===== src/rtl/bit_reverse_rx.sv =====
// Assembles WIDTH ASCII '0'/'1' characters (first character = bit 0) into a word,
// then presents it both as received and bit-reversed, with a ready/valid handshake on each side.
module bit_reverse_rx #(
    parameter int WIDTH = 8
) (
    input  logic             clk,
    input  logic             reset,
    input  logic [7:0]       char_in,
    input  logic             char_valid,
    output logic             char_ready,
    output logic [3:0]       addr,
    output logic [WIDTH-1:0] word_out,
    output logic [WIDTH-1:0] word_raw,
    output logic             word_valid,
    input  logic             word_ready,
    output logic             err,
    output logic [7:0]       err_count,
    output logic [7:0]       word_count
);

    typedef enum logic {
        COLLECT,
        OUTPUT
    } state_t;

    state_t           state;
    state_t           state_next;
    logic [WIDTH-1:0] shift_reg;
    logic [WIDTH-1:0] full_word;
    logic [WIDTH-1:0] reversed_word;
    logic             accept;
    logic             legal;
    logic             last_char;
    logic             deliver;

    assign char_ready = (state == COLLECT);
    assign accept     = char_valid && char_ready;
    assign legal      = (char_in == 8'h30) || (char_in == 8'h31);
    assign last_char  = (addr == 4'(WIDTH - 1));
    assign deliver    = (state == OUTPUT) && word_ready;

    // Partial word with the incoming bit merged in, so the final character lands in the delivered word.
    always_comb begin
        full_word     = shift_reg;
        reversed_word = '0;
        for (int k = 0; k < WIDTH; k++) begin
            if (addr == 4'(k)) begin
                full_word[k] = char_in[0];
            end
        end
        for (int k = 0; k < WIDTH; k++) begin
            reversed_word[WIDTH-1-k] = full_word[k];
        end
    end

    always_comb begin
        state_next = state;
        case (state)
            COLLECT: begin
                if (accept && legal && last_char) begin
                    state_next = OUTPUT;
                end
            end
            OUTPUT: begin
                if (word_ready) begin
                    state_next = COLLECT;
                end
            end
            default: state_next = COLLECT;
        endcase
    end

    always_ff @(posedge clk) begin
        if (!reset) begin
            state <= COLLECT;
        end else begin
            state <= state_next;
        end
    end

    always_ff @(posedge clk) begin
        if (!reset) begin
            addr       <= '0;
            shift_reg  <= '0;
            word_out   <= '0;
            word_raw   <= '0;
            word_valid <= 1'b0;
            err        <= 1'b0;
            err_count  <= '0;
            word_count <= '0;
        end else begin
            err <= 1'b0;
            if (accept) begin
                if (!legal) begin
                    err       <= 1'b1;
                    shift_reg <= '0;
                    addr      <= '0;
                    if (err_count != 8'hFF) begin
                        err_count <= err_count + 8'd1;
                    end
                end else if (last_char) begin
                    word_raw   <= full_word;
                    word_out   <= reversed_word;
                    word_valid <= 1'b1;
                    shift_reg  <= '0;
                    addr       <= '0;
                end else begin
                    shift_reg <= full_word;
                    addr      <= addr + 4'd1;
                end
            end
            // Accept and deliver are mutually exclusive because char_ready is low in OUTPUT.
            if (deliver) begin
                word_valid <= 1'b0;
                word_count <= word_count + 8'd1;
            end
        end
    end

endmodule


===== config.mk =====
export PLATFORM = asap7
export DESIGN_NAME = bit_reverse_rx
export DESIGN_NICKNAME = d
export VERILOG_FILES = /design/src/rtl/bit_reverse_rx.sv
export SDC_FILE = /design/constraint.sdc
export NUM_CORES = 1
export LEC_CHECK = 0
export BUFFER_PORTS_ARGS = -buffer_cell BUFx2_ASAP7_75t_R
export CAP_MARGIN = 25
export CORE_MARGIN = 1
export CORE_UTILIZATION = 25
export CORNER = TC
export DETAILED_ROUTE_END_ITERATION = 6
export PLACE_DENSITY_LB_ADDON = 0.25
export SKIP_CTS_REPAIR_TIMING = 1
export SYNTH_ARGS = -nofsm -noshare
export SYNTH_HDL_FRONTEND = slang
export SYNTH_SLANG_ARGS = --single-unit

===== constraint.sdc =====
# times in ps, capacitances in fF
create_clock -name clk -period 310 [get_ports clk]
set_input_delay 15.5 -clock clk [delete_from_list [all_inputs] [get_ports clk]]
set_output_delay 15.5 -clock clk [all_outputs]
set_load 0.5 [all_outputs]

==> flow_summary.yaml, run 1 <==
clock_tree:
  clk_latency_ps: 54
  tritoncts_num_sinks: 38
  clock_tree_from_tritoncts: "built"
  cts_inserted_buffers: 5
  cts_max_path_buffers: 2
  cts.clk_slew.worst_paths_ps: 36
  clock_tree.htree_level_count: 2
  root_buffer: "BUFx2_ASAP7_75t_R"
critical_path:
  timing.reg2reg.setup_slack_ps: 40
  cp.depth: 4
  timing.critical_path.from_type: "register"
  timing.critical_path.cells: "OR5x1 > OR5x1 > XNOR2x2 > AND2x2"
  worstPathRequired_ps: 354
  setup.worst_path.class: "register to register"
  r2r_cells: 4
  r2r-start: "state"
  arrival_time_at_the_worst_endpoint_ps: 314
  crit_path_max_incr_delay_ps: 77
  critical_path_peak_fanout: 7
  path_buf_inv: 0
  critical_path.top_delay_family: "simple AND/OR/NAND/NOR gates"
  worst_path_most_repeated_cell: "OR5x1_ASAP7_75t_R"
  critical_path_sink_type: "register"
  r2r-end: "word_count[7]"
  timing.critical_path.slowest_stage_cell: "DFFHQNx1_ASAP7_75t_R"
logic_synthesis:
  synth_cells: 228
  yosys.area.top_type_share_pct: 40.0
  synth_warnings: 1
  postSynthAreaPerCell_um2: 0.122
  synth_xor_area_share_pct: 3.47
  post_synth_main_area_contributors: "DFFHQNx1_ASAP7_75t_R (40%), INVx1_ASAP7_75t_R (6.8%), AND2x2_ASAP7_75t_R (5.0%), NAND2x1_ASAP7_75t_R (5.0%), BUFx2_ASAP7_75t_R (4.2%)"
  syn-cell-area_um2: 27.7
  combinational_family_with_the_most_area_after_synthesis: "simple AND/OR/NAND/NOR gates"
  synth-compound-area-share_pct: 13.6
  synth_largest_area_cell: "DFFHQNx1_ASAP7_75t_R"
  yosys.area_share.adder_pct: 0
  synthesis.nets: 240
  synth.yosys.seq_area_share_pct: 40.0
  ys_seq_elements: 38
  yosys.area_share.simple_pct: 30.3
  yosys.cell_types.count: 28
timing:
  maxSlewHeadroom_pct: 70.2
  setup_repair_after_global_routing_missed_its_margin: "no"
  hold_violations: 0
  final-setup-viol-count: 0
  skew_ps: 4.60
  max_clock_freq_mhz: 3700
  post-route-min-period_ps: 270
  slew_viol_final: 0
  timing.setup.tns_ps: 0
  final_min_period_over_clock_period_pct: 87.2
  max_slew.worst_pin.slew_ps: 95.5
routing:
  wire_per_inst_um: 1.62
  drtAntennaViolNets: 0
  drt-total-wl_um: 574
  route.detailed.drc: 0
  avgViaCountPerCell: 5.99
  wl_m3_um: 253
  dr_total_vias: 2126
  m4WireLength_um: 57
  first_iter_violations: 52
  wl_m2_um: 241
  drt_pass1_iterations: 2
layout:
  diodes: 0
  mostFrequentLayoutCell: "BUFx2_ASAP7_75t_R"
  layout.cells.most_common_list: "BUFx2_ASAP7_75t_R (60), INVx1_ASAP7_75t_R (43), DFFHQNx1_ASAP7_75t_R (38)"
  largest_registers: "err_count: 8 flops, word_count: 8 flops"
  seq_area_um2: 11.1
  layoutNonFillerInstCount: 355
  final_net_count: 290
  areaGrowthSynthToFinish_pct: 21.3
  multi_input_area_um2: 13.1
  fillers: 518
  layout-drive-gt1-share_pct: 41.2
floorplan:
  standard_cell_rows: 38
  die_area_um2: 157
  die_h_um: 12.5
  io_pins: 51
  chipWidth_um: 12.5
  core_area_um2: 107
  initial_core_util_pct: 25.8
hold_path:
  min_delay_path_depth: 4
  worstHoldPathType: "primary input to register"
  worstHoldStart: "char_valid"
  hold_path_end: "addr[1]"
outcome:
  status: "finished, final reports clean"
placement:
  placed_cells_incl_taps: 342
  place.gp.congestion: 0.523
  dpl.hpwl_um: 416
  numPortBuffers: 50
grt:
  grt.total_usage_pct: 4.50
  overflow: 0
  vias_in_the_first_global_route: 1999
  grt_first_pass_wirelength_um: 900
  maximum_number_of_pins_on_one_net_before_global_route_repair: 21
power:
  power-per-cell-area_nw_per_um2: 7280
  static-leakage-power_nw: 32.9
  worst_ir_drop_vdd_mv: 1.74
run:
  max_cap_violations: 0
cells in the mapped netlist:
library cell / number
AND2x2_ASAP7_75t_R: 16
AND3x1_ASAP7_75t_R: 10
AND4x1_ASAP7_75t_R: 9
AND4x2_ASAP7_75t_R: 1
AND5x1_ASAP7_75t_R: 4
AO21x1_ASAP7_75t_R: 6
AO22x1_ASAP7_75t_R: 6
AO32x1_ASAP7_75t_R: 1
AOI21x1_ASAP7_75t_R: 1
AOI221x1_ASAP7_75t_R: 1
BUFx12f_ASAP7_75t_R: 1
BUFx2_ASAP7_75t_R: 16
BUFx6f_ASAP7_75t_R: 1
DFFHQNx1_ASAP7_75t_R: 38
INVx1_ASAP7_75t_R: 43
INVx2_ASAP7_75t_R: 1
NAND2x1_ASAP7_75t_R: 16
NOR2x1_ASAP7_75t_R: 6
NOR2x2_ASAP7_75t_R: 1
OA211x2_ASAP7_75t_R: 10
OA21x2_ASAP7_75t_R: 6
OAI21x1_ASAP7_75t_R: 2
OR2x2_ASAP7_75t_R: 4
OR3x1_ASAP7_75t_R: 8
OR4x1_ASAP7_75t_R: 9
OR4x2_ASAP7_75t_R: 1
OR5x1_ASAP7_75t_R: 4
XNOR2x2_ASAP7_75t_R: 6
logic make-up (layout without fill, tap and decap cells):
logic type | after synthesis | in the layout
compound gates | 33 | 33
flops | 38 | 38
simple gates | 89 | 89
xor+xnor | 6 | 6
buf+inv | 62 | 113
routing by layer:
layer	track usage (%)	share of wire [%]	vias up
M1	-	-	856
M2	10.4	42	1133
M3	8.12	44	106
M4	2.42	9.9	31
M5	1.32	3.8	0
M6	0	0	0
M7	0	0	-
through the flow:
stage | setup WS (ps) | cell area [um2] | utilization [%] | hold WS [ps] | power, mW
final | 39.8 | 33.6 | 31.3 | 8.36 | 0.245
after global routing | 33.1 | 33.6 | 31.3 | 7.38 | 0.251
after CTS | 39.6 | 33.2 | 30.9 | -24.0 | 0.245
after floorplan | 42.2 | 27.7 | - | 19.8 | 0.160
after detailed placement | 35.6 | 32.5 | 30.3 | 41.2 | 0.166
after global placement | 38.4 | 32.5 | 30.3 | 41.5 | 0.166
report_power, final:
group | switching, mW | leakage [nW] | internal [mW]
registers | 0.000742 | 8.33 | 0.145
clock network | 0.0500 | 0.750 | 0.0339
logic | 0.00830 | 23.8 | 0.00678
worst register-to-register path, delay by kind of cell (launching register included):
family	cells	stage delay, ps
xor+xnor	1	32
flops	1	77
simple gates	3	151
how the worst max path moves through the flow:
stage	end	slack, ps	start
after floorplan	state	42	addr[0]
after detailed placement	word_out[5]	36	char_in[7]
after global routing	word_count[7]	33	state
after global placement	word_out[5]	38	char_in[7]
after CTS	word_count[7]	40	state
final	word_count[7]	40	state
area by class of cell:
type,count,share of cell area [%]
multi-input combinational,128,39.0
sequential,38,33.0
timing repair buffer,61,13.5
tap,76,6.59
inverter,44,5.77
clock buffer,8,2.13
Note: power is estimated with default switching activity, not from simulation.
==> run 2, diff against run 1 <==
Settings changed: CORE_MARGIN 1 to 0.75.
==> run 2 against run 1 <==
Against the previous run:
- cell count fell by 0.56%
- first-iteration DRC count fell by 29%
- power shrank 3.5%
- die area fell by 7.8%
- wire length is 5.4% lower
- clock skew is 1.4 ps higher
- worst hold slack worse by 5.6 ps
- count of clock-buffer cells in the layout down 2
- critical path depth unchanged
- via count fell by 4.7%
- sequential share of layout area rose by 0.23 points
- critical path type unchanged
- largest cell class unchanged
==> flow_summary.yaml, run 2 (synthesis results as in run 1) <==
placement:
  dpl.hpwl_um: 399
  numPortBuffers: 50
  place.gp.congestion: 0.541
  pre_cts_slack_ps: 36.0
  placement.cell_area_um2: 32.5
timing:
  post-route-min-period_ps: 267
  final-setup-viol-count: 0
  slew_viol_final: 0
  hold_violations: 0
  max_clock_freq_mhz: 3750
  maxSlewHeadroom_pct: 63.6
  final_min_period_over_clock_period_pct: 86.0
  timing.setup.tns_ps: 0
  skew_ps: 5.96
  setup_repair_after_global_routing_missed_its_margin: "no"
  post-route-worst-setup-slack_ps: 43.4
  max_slew.worst_pin.slew_ps: 117
layout:
  diodes: 0
  final_cell_area_um2: 33.4
  fillers: 555
  largest_registers: "err_count: 8 flops, word_count: 8 flops"
  final_net_count: 288
  layout.cells.most_common_list: "BUFx2_ASAP7_75t_R (58), INVx1_ASAP7_75t_R (43), DFFHQNx1_ASAP7_75t_R (38)"
  mostFrequentLayoutCell: "BUFx2_ASAP7_75t_R"
  layout-drive-gt1-share_pct: 40.8
  areaGrowthSynthToFinish_pct: 20.4
routing:
  drtAntennaViolNets: 0
  route.detailed.drc: 0
  first_iter_violations: 37
  drt_pass1_iterations: 4
  wire_per_inst_um: 1.54
  avgViaCountPerCell: 5.74
  dr_total_vias: 2027
  drt-total-wl_um: 543
floorplan:
  chipWidth_um: 12.0
  core_area_um2: 107
  initial_core_util_pct: 25.8
  io_pins: 51
  standard_cell_rows: 38
  die_area_um2: 145
  die_h_um: 12.0
grt:
  grt.total_usage_pct: 4.65
  overflow: 0
  maximum_number_of_pins_on_one_net_before_global_route_repair: 36
  grt_first_pass_wirelength_um: 888
  vias_in_the_first_global_route: 1913
critical_path:
  timing.reg2reg.setup_slack_ps: 43
  r2r-start: "state"
  critical_path_sink_type: "register"
  r2r-end: "word_count[7]"
  r2r_cells: 4
  setup.worst_path.class: "register to register"
  startpoint: "state"
  critical_path_endpoint: "word_count[7]"
  timing.critical_path.from_type: "register"
  critical_path_peak_fanout: 7
  worstPathRequired_ps: 359
  arrival_time_at_the_worst_endpoint_ps: 315
clock_tree:
  clock_tree.htree_level_count: 2
  tritoncts_num_sinks: 38
  cts_inserted_buffers: 5
  cts_max_path_buffers: 2
  cts.clk_slew.worst_paths_ps: 39
  clk_latency_ps: 55
  root_buffer: "BUFx2_ASAP7_75t_R"
  clock_tree_from_tritoncts: "built"
hold_path:
  worstHoldPathType: "primary input to register"
  min_delay_path_depth: 4
run:
  max_cap_violations: 0
power:
  worst_ir_drop_vdd_mv: 2.40
  power-per-cell-area_nw_per_um2: 7070
  static-leakage-power_nw: 32.7
outcome:
  status: "finished, final reports clean"
-- run 2: changes by cell type in the layout (fill, tap and decap cells not counted) --
cell | previous run | this run
BUFx2_ASAP7_75t_R | 60 | 58
BUFx4f_ASAP7_75t_R | 3 | 1
INVx3_ASAP7_75t_R | 0 | 2
-- run 2: how the worst min path moves through the flow --
stage	startpoint	end	slack, ps
floorplan	word_ready	word_valid	20
detailed placement	word_ready	word_valid	42
finish	word_ready	state	3
CTS	word_ready	word_valid	-25
global route	word_ready	state	1
global placement	word_ready	word_valid	44
-- run 2: area by class of cell --
cell class	instances	area, um2	share of cell area, %
inverters	44	1.94	5.81
flip-flops and latches	38	11.1	33.2
well taps	76	2.22	6.64
repair buffers	59	4.39	13.1
multi-input cells	128	13.1	39.3
clock inverters	2	0.146	0.437
clock buffers	6	0.481	1.44
-- run 2: worst max-delay path, cell delays in order, from the launching register on --
cell and delay, ps:
DFFHQNx1_ASAP7_75t_R 79, OR5x1_ASAP7_75t_R 72, OR5x1_ASAP7_75t_R 57, XNOR2x2_ASAP7_75t_R 31, AND2x2_ASAP7_75t_R 18
-- run 2: where the power goes --
| group | switching (mW) | total (mW) | internal [mW] |
|---|---|---|---|
| combinational | 0.00799 | 0.0142 | 0.00622 |
| clock | 0.0512 | 0.0762 | 0.0249 |
| sequential | 0.000755 | 0.145 | 0.145 |
-- run 2: per-layer routing --
| metal | up-vias | wire length [um] | GRT usage (%) | share of wire, % |
|---|---|---|---|---|
| M1 | 852 | - | - | - |
| M7 | - | 0 | 0 | 0 |
| M6 | 0 | 0 | 0 | 0 |
| M5 | 0 | 20 | 1.49 | 3.7 |
| M3 | 103 | 228 | 7.88 | 42 |
| M4 | 26 | 46 | 2.28 | 8.5 |
| M2 | 1046 | 248 | 11.3 | 46 |
-- run 2: metrics by stage --
step	cells	util (%)	power [mW]	hold slack [ps]
2_1_floorplan	228	-	0.160	19.8
6_report	353	31.0	0.236	2.78
3_5_place_dp	342	30.3	0.166	42.3
5_1_grt	353	31.0	0.244	1.01
4_1_cts	350	30.8	0.237	-25.1
3_3_place_gp	342	30.3	0.166	43.7
==> run 3, diff against run 2 <==
Settings changed: ABC_CLOCK_PERIOD_IN_PS set to 310, CORE_ASPECT_RATIO set to 1.5.
==> run 3 against run 2 <==
Against the previous run:
- count of clock-buffer cells in the layout up 1
- clock skew fell by 3.2 ps
- worst hold slack improved by 4.9 ps
- register-to-register slack gained 6 ps
- critical path depth grew 1
- sequential cell count did not move
- global-route usage increased by 0.27 points
- via count down 0.79%
- power up 2.4%
- largest cell class unchanged
- clock power grew 6.6%
- die area grew 0.46%
- utilization rose by 0.25 points
==> flow_summary.yaml, run 3 (synthesis results as in run 1) <==
layout:
  mostFrequentLayoutCell: "BUFx2_ASAP7_75t_R"
  areaGrowthSynthToFinish_pct: 23.0
  diodes: 0
  fillers: 547
  final_net_count: 290
  layout-drive-gt1-share_pct: 41.0
  layout.cells.most_common_list: "BUFx2_ASAP7_75t_R (55), INVx1_ASAP7_75t_R (43), DFFHQNx1_ASAP7_75t_R (38)"
  largest_registers: "err_count: 8 flops, word_count: 8 flops"
  final_core_util_pct: 31.3
clock_tree:
  clk_latency_ps: 55
  cts_max_path_buffers: 2
  clock_tree_from_tritoncts: "built"
  cts.clk_slew.worst_paths_ps: 22
  tritoncts_num_sinks: 38
  root_buffer: "BUFx4_ASAP7_75t_R"
  cts_inserted_buffers: 5
  clock_tree.htree_level_count: 2
timing:
  setup_repair_after_global_routing_missed_its_margin: "no"
  timing.setup.tns_ps: 0
  max_clock_freq_mhz: 3830
  skew_ps: 2.75
  max_slew.worst_pin.slew_ps: 114
  final-setup-viol-count: 0
  final_min_period_over_clock_period_pct: 84.2
  hold_violations: 0
  slew_viol_final: 0
  post-route-min-period_ps: 261
  maxSlewHeadroom_pct: 64.3
routing:
  route.detailed.drc: 0
  wire_per_inst_um: 1.50
  dr_total_vias: 2011
  drt-total-wl_um: 558
  drtAntennaViolNets: 0
  avgViaCountPerCell: 5.41
  drt_pass1_iterations: 3
  first_iter_violations: 29
floorplan:
  io_pins: 51
  core_area_um2: 109
  initial_core_util_pct: 25.4
  die_h_um: 14.4
  die_area_um2: 145
  chipWidth_um: 10.1
  standard_cell_rows: 47
placement:
  place.gp.congestion: 0.546
  dpl.hpwl_um: 419
  numPortBuffers: 50
critical_path:
  timing.critical_path.cells: "OR5x1 > OR4x1 > AND4x1 > XNOR2x2 > AND2x2"
  critical_path_sink_type: "register"
  critical_path_peak_fanout: 4
  path_buf_inv: 0
  critical_path.top_delay_family: "simple AND/OR/NAND/NOR gates"
  worstPathRequired_ps: 354
  crit_path_max_incr_delay_ps: 65
  timing.critical_path.from_type: "register"
  arrival_time_at_the_worst_endpoint_ps: 304
  setup.worst_path.class: "register to register"
  timing.critical_path.slowest_stage_cell: "DFFHQNx1_ASAP7_75t_R"
grt:
  grt_first_pass_wirelength_um: 915
  overflow: 0
  vias_in_the_first_global_route: 2010
  maximum_number_of_pins_on_one_net_before_global_route_repair: 36
  grt.total_usage_pct: 4.93
power:
  power-per-cell-area_nw_per_um2: 7080
  worst_ir_drop_vdd_mv: 2.16
  static-leakage-power_nw: 33.2
run:
  max_cap_violations: 0
hold_path:
  worstHoldPathType: "primary input to register"
outcome:
  status: "finished, final reports clean"
## run 3: changes by cell type in the layout (fill, tap and decap cells not counted)
cell / before / now
INVx3_ASAP7_75t_R: 2 / 0
BUFx4f_ASAP7_75t_R: 1 / 0
BUFx4_ASAP7_75t_R: 0 / 5
BUFx2_ASAP7_75t_R: 58 / 55
BUFx3_ASAP7_75t_R: 6 / 8
## run 3: path summary, 6_finish.rpt
| path | startpoint | slack, ps | cells past startpoint | endpoint |
|---|---|---|---|---|
| max | err_count[2] | 49 | 5 | err_count[1] |
| min | word_ready | 8 | 4 | state |
| max reg2reg | err_count[2] | 49 | 5 | err_count[1] |
| min reg2reg | word_valid | 58 | 1 | word_valid |
## run 3: power breakdown
part / internal [mW] / switching (mW) / total [mW]
Combinational: 0.00625 / 0.00802 / 0.0143
Sequential: 0.145 / 0.000828 / 0.146
Clock: 0.0356 / 0.0456 / 0.0812
## run 3: cell type report
type                            instances  area (um2)  area share (%)
Inverter                               44        1.94            5.69
Sequential cell                        38        11.1            32.5
Tap cell                               94        2.74            8.04
Clock buffer                            7       0.656            1.92
Timing Repair Buffer                   61        4.56            13.4
Multi-Input combinational cell        128        13.1            38.5
## run 3: per-layer routing
metal	part of all wire (%)	up-vias	wire length, um	track usage (%)
M1	-	855	-	-
M7	0	-	0	0
M3	50	77	281	10.3
M6	0	0	0	0
M5	4.3	0	24	1.95
M4	7.2	29	40	2.14
M2	38	1050	212	9.53
## run 3: worst register-to-register path, stage by stage (launching register included)
cell,delay [ps]
DFFHQNx1_ASAP7_75t_R,65
OR5x1_ASAP7_75t_R,56
OR4x1_ASAP7_75t_R,50
AND4x1_ASAP7_75t_R,29
XNOR2x2_ASAP7_75t_R,31
AND2x2_ASAP7_75t_R,19
## run 3: stage by stage
stage	std cells	total power, mW	hold WS (ps)	setup slack (ps)	instance area (um2)
2_1_floorplan	228	0.160	19.8	42.2	27.7
3_3_place_gp	362	0.166	41.7	47.1	33.2
3_5_place_dp	362	0.166	41.8	45.9	33.2
4_1_cts	369	0.244	-20.6	47.7	33.9
5_1_grt	372	0.249	7.39	42.6	34.1
6_report	372	0.242	7.73	49.1	34.1
